## src/rtl/if_prefetch_queue_pkg.sv

```systemverilog
// Shared definitions for the instruction prefetch queue.
//   ifq_state_e : fetch-control FSM state encodings (BOOT / RUN / HALT)
//   PC_STEP     : byte distance between consecutive instruction words
//   word_align  : clears the byte-offset bits of a fetch address
package if_prefetch_queue_pkg;

  typedef enum logic [1:0] {
    IFQ_BOOT = 2'd0,
    IFQ_RUN  = 2'd1,
    IFQ_HALT = 2'd2
  } ifq_state_e;

  localparam logic [31:0] PC_STEP = 32'd4;

  function automatic logic [31:0] word_align(input logic [31:0] addr);
    return addr & ~32'h3;
  endfunction

endpackage

```

## src/rtl/if_prefetch_queue_fifo.sv

```systemverilog
// ifq_fifo: DEPTH-entry circular buffer holding {pc, instruction} pairs.
// Ports:
//   clock, reset    : clock and synchronous active-high reset
//   flush           : empties the buffer next cycle (overrides push/pop)
//   push, push_data : write one entry at the tail
//   pop             : remove the head entry (ignored when empty)
//   head_data       : entry at the head (meaningless when empty)
//   count, empty    : current occupancy
module ifq_fifo #(
  parameter int DEPTH = 4,
  parameter int WIDTH = 64
) (
  input  logic                       clock,
  input  logic                       reset,
  input  logic                       flush,
  input  logic                       push,
  input  logic [WIDTH-1:0]           push_data,
  input  logic                       pop,
  output logic [WIDTH-1:0]           head_data,
  output logic [$clog2(DEPTH+1)-1:0] count,
  output logic                       empty
);

  localparam int PTR_W = (DEPTH > 1) ? $clog2(DEPTH) : 1;
  localparam int CNT_W = $clog2(DEPTH+1);

  logic [WIDTH-1:0] mem_q [DEPTH];
  logic [PTR_W-1:0] wr_ptr_q, wr_ptr_d;
  logic [PTR_W-1:0] rd_ptr_q, rd_ptr_d;
  logic [CNT_W-1:0] count_q, count_d;
  logic             push_ok, pop_ok;

  // A flush wins over everything; pointers wrap naturally because DEPTH is a power of two.
  always_comb begin
    push_ok  = push & ~flush;
    pop_ok   = pop & ~flush & (count_q != '0);
    wr_ptr_d = wr_ptr_q;
    rd_ptr_d = rd_ptr_q;
    count_d  = count_q;
    if (flush) begin
      wr_ptr_d = '0;
      rd_ptr_d = '0;
      count_d  = '0;
    end else begin
      if (push_ok) wr_ptr_d = wr_ptr_q + PTR_W'(1);
      if (pop_ok)  rd_ptr_d = rd_ptr_q + PTR_W'(1);
      count_d = count_q + CNT_W'(push_ok) - CNT_W'(pop_ok);
    end
  end

  // Pointer and occupancy registers.
  always_ff @(posedge clock) begin
    if (reset) begin
      wr_ptr_q <= '0;
      rd_ptr_q <= '0;
      count_q  <= '0;
    end else begin
      wr_ptr_q <= wr_ptr_d;
      rd_ptr_q <= rd_ptr_d;
      count_q  <= count_d;
    end
  end

  // Storage needs no reset: an entry is only read after it has been written.
  always_ff @(posedge clock) begin
    if (push_ok) mem_q[wr_ptr_q] <= push_data;
  end

  assign head_data = mem_q[rd_ptr_q];
  assign count     = count_q;
  assign empty     = (count_q == '0);

endmodule

```

## src/rtl/if_prefetch_queue.sv

```systemverilog
// if_prefetch_queue: instruction-fetch front end feeding decode.
// Issues in-order word fetches, buffers returned words with their PCs, presents
// them over valid/ready and discards stale responses after a redirect.
// Ports:
//   clock, reset             : clock, synchronous active-high reset
//   redirect, redirect_pc    : flush and restart fetch at redirect_pc (word aligned)
//   halt                     : stop issuing new fetches; queue still drains
//   imem_req/addr/gnt        : request channel to instruction memory
//   imem_rvalid/rdata        : in-order response channel
//   out_valid/ready/inst/pc  : instruction stream to decode
//   level                    : queue occupancy
// Build option: define IFQ_BYPASS_EN to forward a response straight to out_*
// in the same cycle when the queue is empty and decode is ready.
module if_prefetch_queue
  import if_prefetch_queue_pkg::*;
#(
  parameter int          DEPTH     = 4,
  parameter int          MAX_OUTST = 2,
  parameter logic [31:0] RESET_PC  = 32'h0
) (
  input  logic                       clock,
  input  logic                       reset,
  input  logic                       redirect,
  input  logic [31:0]                redirect_pc,
  input  logic                       halt,
  output logic                       imem_req,
  output logic [31:0]                imem_addr,
  input  logic                       imem_gnt,
  input  logic                       imem_rvalid,
  input  logic [31:0]                imem_rdata,
  output logic                       out_valid,
  input  logic                       out_ready,
  output logic [31:0]                out_inst,
  output logic [31:0]                out_pc,
  output logic [$clog2(DEPTH+1)-1:0] level
);

  localparam int                CNT_W     = $clog2(DEPTH+1);
  localparam logic [CNT_W:0]    DEPTH_C   = (CNT_W+1)'(DEPTH);
  localparam logic [CNT_W-1:0]  MAX_OUT_C = CNT_W'(MAX_OUTST);

  ifq_state_e       state_q, state_d;
  logic [31:0]      fetch_pc_q, fetch_pc_d;
  logic [31:0]      resp_pc_q, resp_pc_d;
  logic [CNT_W-1:0] outst_q, outst_d;
  logic [CNT_W-1:0] drop_cnt_q, drop_cnt_d;

  logic [CNT_W-1:0] fifo_count;
  logic             fifo_empty;
  logic [63:0]      fifo_head;
  logic             req_fire, rsp_ok, rsp_keep, bypass_take, fifo_push, fifo_pop;

  // Credit rule: queued words plus in-flight fetches never exceed DEPTH, so a
  // response always has a slot to land in.
  always_comb begin
    imem_req = 1'b0;
    if (!reset && state_q == IFQ_RUN && !redirect &&
        (({1'b0, fifo_count} + {1'b0, outst_q}) < DEPTH_C) &&
        (outst_q < MAX_OUT_C))
      imem_req = 1'b1;
  end

  assign imem_addr = fetch_pc_q;
  assign req_fire  = imem_req & imem_gnt;
  // A response with nothing outstanding is a protocol error and is ignored.
  assign rsp_ok    = imem_rvalid & ~reset & (outst_q != '0);
  assign rsp_keep  = rsp_ok & (drop_cnt_q == '0) & ~redirect;

`ifdef IFQ_BYPASS_EN
  assign bypass_take = rsp_keep & fifo_empty & out_ready;
`else
  assign bypass_take = 1'b0;
`endif

  assign fifo_push = rsp_keep & ~bypass_take;
  assign fifo_pop  = ~fifo_empty & out_ready & ~reset;

  ifq_fifo #(
    .DEPTH (DEPTH),
    .WIDTH (64)
  ) u_fifo (
    .clock     (clock),
    .reset     (reset),
    .flush     (redirect),
    .push      (fifo_push),
    .push_data ({resp_pc_q, imem_rdata}),
    .pop       (fifo_pop),
    .head_data (fifo_head),
    .count     (fifo_count),
    .empty     (fifo_empty)
  );

  // Output stage: the bypassed response takes the port only when storage is empty.
  always_comb begin
    out_valid = 1'b0;
    out_inst  = '0;
    out_pc    = '0;
    if (!reset) begin
      if (bypass_take) begin
        out_valid = 1'b1;
        out_inst  = imem_rdata;
        out_pc    = resp_pc_q;
      end else if (!fifo_empty) begin
        out_valid = 1'b1;
        out_pc    = fifo_head[63:32];
        out_inst  = fifo_head[31:0];
      end
    end
  end

  assign level = reset ? '0 : fifo_count;

  // Next-state for FSM, PCs and counters. Redirect overrides the normal PC and
  // drop updates; every fetch still in flight after this cycle becomes stale.
  always_comb begin
    state_d = state_q;
    unique case (state_q)
      IFQ_BOOT: state_d = IFQ_RUN;
      IFQ_RUN:  if (halt)  state_d = IFQ_HALT;
      IFQ_HALT: if (!halt) state_d = IFQ_RUN;
      default:  state_d = IFQ_BOOT;
    endcase

    fetch_pc_d = fetch_pc_q;
    resp_pc_d  = resp_pc_q;
    drop_cnt_d = drop_cnt_q;
    outst_d    = outst_q + CNT_W'(req_fire) - CNT_W'(rsp_ok);

    if (req_fire) fetch_pc_d = fetch_pc_q + PC_STEP;

    if (rsp_ok && drop_cnt_q != '0) drop_cnt_d = drop_cnt_q - CNT_W'(1);
    else if (rsp_keep)              resp_pc_d  = resp_pc_q + PC_STEP;

    if (redirect) begin
      fetch_pc_d = word_align(redirect_pc);
      resp_pc_d  = word_align(redirect_pc);
      drop_cnt_d = outst_d;
    end
  end

  // State registers.
  always_ff @(posedge clock) begin
    if (reset) begin
      state_q    <= IFQ_BOOT;
      fetch_pc_q <= RESET_PC;
      resp_pc_q  <= RESET_PC;
      outst_q    <= '0;
      drop_cnt_q <= '0;
    end else begin
      state_q    <= state_d;
      fetch_pc_q <= fetch_pc_d;
      resp_pc_q  <= resp_pc_d;
      outst_q    <= outst_d;
      drop_cnt_q <= drop_cnt_d;
    end
  end

endmodule

```

## config.mk

```make
export PLATFORM = ihp-sg13g2
export DESIGN_NAME = if_prefetch_queue
export DESIGN_NICKNAME = d
export VERILOG_FILES = /design/src/rtl/if_prefetch_queue_pkg.sv /design/src/rtl/if_prefetch_queue_fifo.sv /design/src/rtl/if_prefetch_queue.sv
export SDC_FILE = /design/constraint.sdc
export NUM_CORES = 1
export LEC_CHECK = 0
export ABC_AREA = 0
export BUFFER_PORTS_ARGS = -buffer_cell sg13g2_buf_2
export CAP_MARGIN = 15
export CORE_MARGIN = 17
export CORE_UTILIZATION = 52
export CTS_BUF_LIST = sg13g2_buf_4
export DETAILED_ROUTE_END_ITERATION = 8
export GPL_TIMING_DRIVEN = 0
export PLACE_DENSITY = 0.72
export SETUP_SLACK_MARGIN = 0.1
export SLEW_MARGIN = 20
export SYNTH_ARGS = -nofsm -noshare
export SYNTH_HDL_FRONTEND = slang
export SYNTH_SLANG_ARGS = --single-unit
export TNS_END_PERCENT = 5
```

## constraint.sdc

```tcl
create_clock -name clock -period 1.7 [get_ports clock]
set_input_delay 0.17 -clock clock [delete_from_list [all_inputs] [get_ports clock]]
set_output_delay 0.17 -clock clock [all_outputs]
set_load 0.03 [all_outputs]
```

==> summary.md <==
| Metric | Value |
|---|---|
| Core Util, Final | 0.7102 |
| 1st-iter DRT viols | 675 |
| F_max | 0.5589 GHz |
| CP max stage cell | dfrbpq_2 |
| Initial Util | 0.5332 |
| Period Utilization, post-route | 1.053 |
| Total wire length | 62,330 um |
| Hold Vio Cnt, Final | 0 |
| Clk slew on worst S/H paths | 0.05 ns |
| Top cell type by total area after synthesis | dfrbpq_1 |
| WL Metal2 | 32,440 um |
| Die area | 72,940 um2 |
| Delay of the slowest cell on the worst path | 0.20 ns |
| Top Family by Delay on Critical Path | buffers and inverters |
| CP endpoint kind | register |
| Most used DFF post-synth | dfrbpq_1 |
| Vias in the first global route | 12,710 |
| VDD IR-drop max | 15,970 uV |
| WP data required | 1.98 ns |
| Metal3 wire len | 26,760 um |
| Largest net degree at the start of global routing | 17 |
| Yosys reg bits | 325 |
| Setup CP Type | register to register |
| Max cap viols | 0 |
| Post-synth top area share | 0.5494 |
| Tap cell count | 0 |
| Nets | 2,111 |
| Number of diodes | 0 |
| Antenna violations before repair | 0 |
| Die H | 270.1 um |
| Worst-Margin Slew | 0.4940 ns |
| Leakage | 1303 nW |
| DR WL/cell | 30.05 um |
| Crit path launch type | register |
| Port bufs | 163 |
| CTS tree | done |
| Setup WS post-layout | -0.08935 ns |
| Die X | 270.1 um |
| Rows | 61 |
| WP buf/inv | 15 |
| Post-route ant nets | 0 |
| Post-synth top cells | dfrbpq_1, mux2_1, buf_1 |
| Pins over their fanout limit | 1 |
| RSZ-0062 raised after global routing | yes |
| Violations in the final reports | fanout limit, setup timing |
| Max Used Layer | Metal5 |
| GRT overflow | 0 |
| YS warnings | 1 |
| Drt drc | 0 |
| H-tree depth | 4 |
| Syn Area/Cell | 22.36 um2 |
| First-pass GRT wire length | 92,420 um |
| Sequential area share after synthesis | 0.5494 |
| Clk Latency, worst-skew pair | 0.43 ns |
| Core Area | 54,340 um2 |
| Mean number of vias per cell | 5.863 |
| TritonCTS Sinks | 325 |
| Synth area leaders | dfrbpq_1, mux2_1, mux4_1 |
| CTS Buf Count | 75 |
| Post-synth design cell area | 28,980 um2 |
| Slew margin rel. | 0.8030 |
| Max clock buf depth | 3 |
| Share of cells above drive strength 1 | 0.1996 |
| Metal4 wire length | 3126 um |
| Pwr/cell area | 395.9 nW/um2 |
| R2R setup slack | -0.09 ns |
| DP Wirelength | 46,330 um |
| Top-count cell post-synth | dfrbpq_1 |
| Synth unique cells | 33 |
| Tightest Hold Check Type | input port to register |
| Status | finished with violations |
| I/O pin cnt | 172 |
| Vias post-DR | 12,160 |
| Crit-path cells | buf_8 > nor2b_2 > nor3_2 > inv_2 > buf_1 > buf_1 > buf_1 > buf_1 > buf_1 > buf_1 > buf_2 > buf_1 > buf_1 > buf_1 > buf_1 > buf_2 > nand3_1 > buf_1 > a21oi_2 > nor3_2 |
| Slew Limit Fails | 0 |
| Min cycle time layout | 1.789 ns |
| Crit path top cell by count | buf_1 |
| CP max FO | 2 |
| Skew final | 0.02236 ns |
| # setup viols final | 3 |
| Clk root buf | buf_4 |
| Area growth, synth to finish | 33.18% |
| Global Route Usage Sum | 0.1086 |
| RD Place Congestion | 0.5513 |
| Cells after Synth | 1,296 |
| CP Data Arrival Time | 2.07 ns |
| Drt first pass iters | 5 |
| Power after layout | 15.28 mW |
timing repair:
| item | CTS | global route |
|---|---|---|
| hold buffers | 60 | 2 |
| hold endpoints to repair | 174 | 3 |
| setup buffers | 28 | 3 |
| setup endpoints to repair | 358 | 326 |
| resized for setup | 236 | 150 |
| pin swaps | 4 | 24 |
tightest hold or removal path: stages:
cell and delay, ns:
buf_2 0.05, o21ai_1 0.10, a21oi_1 0.06
flip-flops by register name (all words and copies together) (netlist names), named ones only:
| register | cells |
|---|---|
| drop_cnt_q | 3 |
| imem_addr | 30 |
| outst_q | 3 |
| resp_pc_q | 30 |
| state_q | 2 |
| u_fifo.count | 3 |
| u_fifo.mem_q | 248 |
| u_fifo.rd_ptr_q | 2 |
| u_fifo.wr_ptr_q | 2 |
power breakdown:
group | internal, mW | total [mW] | switching [mW]
registers | 10.6 | 10.7 | 0.0820
logic | 0.418 | 0.901 | 0.483
clock network | 1.80 | 3.72 | 1.91
total | 12.8 | 15.3 | 2.48
through the flow:
stage	cells	setup WS (ns)	hold WS [ns]	setup TNS (ns)	area [um2]
CTS	2068	0.02973	0.008281	0	37420
finish	2074	-0.08935	0.03755	-0.2645	38590
global route	2074	-0.2018	0.002417	-3.752	38590
floorplan	1623	0.1954	0.2622	0	31350
detailed placement	1869	-0.7293	0.2800	-133.55	33440
global placement	1786	-0.2793	0.2722	-11.91	32830
placed cells by master, fill, tap and decap left out, drive strengths merged, types with 45 or more instances in the layout:
| cell | synthesis | routed |
|---|---|---|
| mux4 | 62 | 62 |
| mux2 | 248 | 248 |
| buf | 132 | 491 |
| tiehi | 1 | 325 |
| a21oi | 62 | 62 |
| inv | 22 | 52 |
| o21ai | 45 | 45 |
| dfrbpq | 325 | 325 |
| dlygate4sd3 | 0 | 62 |
| and2 | 85 | 85 |
area by class of cell:
| cell class | count | area [um2] |
|---|---|---|
| plain buffers | 132 | 1727 |
| clock buffers | 81 | 1176 |
| clock inverters | 30 | 172.4 |
| fillers | 2214 | 15750 |
| inverters | 22 | 134.3 |
| multi-input cells | 815 | 11950 |
| flip-flops and latches | 325 | 15930 |
| tie cells | 329 | 2388 |
| repair buffers | 340 | 5115 |
logic make-up (layout without fill, tap and decap cells):
logic type / after synthesis / count (layout) / synth area share
other cells: 2 / 329 / 0.0005009
flops: 325 / 325 / 0.5494
compound gates: 142 / 142 / 0.04813
xor+xnor: 29 / 29 / 0.01453
mux: 310 / 310 / 0.2368
simple gates: 334 / 334 / 0.1096
buf+inv: 154 / 605 / 0.04101
routing by layer:
layer   GRT usage  vias up
Metal3     0.1694      375
Metal4   0.009920        6
Metal2     0.2658     5572
Metal5          0        -
Metal1          -     6206
path summary, 6_finish.rpt:
kind | startpoint | end | depth (start not counted)
max reg2reg | u_fifo.count[0]$_SDFF_PP0_ | u_fifo.count[0]$_SDFF_PP0_ | 20
min | redirect_pc[7] | resp_pc_q[7]$_SDFFE_PP0P_ | 3
max | u_fifo.count[0]$_SDFF_PP0_ | u_fifo.count[0]$_SDFF_PP0_ | 20
min reg2reg | u_fifo.mem_q[1][36]$_DFFE_PP_ | u_fifo.mem_q[1][36]$_DFFE_PP_ | 2
(Power assumes the default switching activity.)
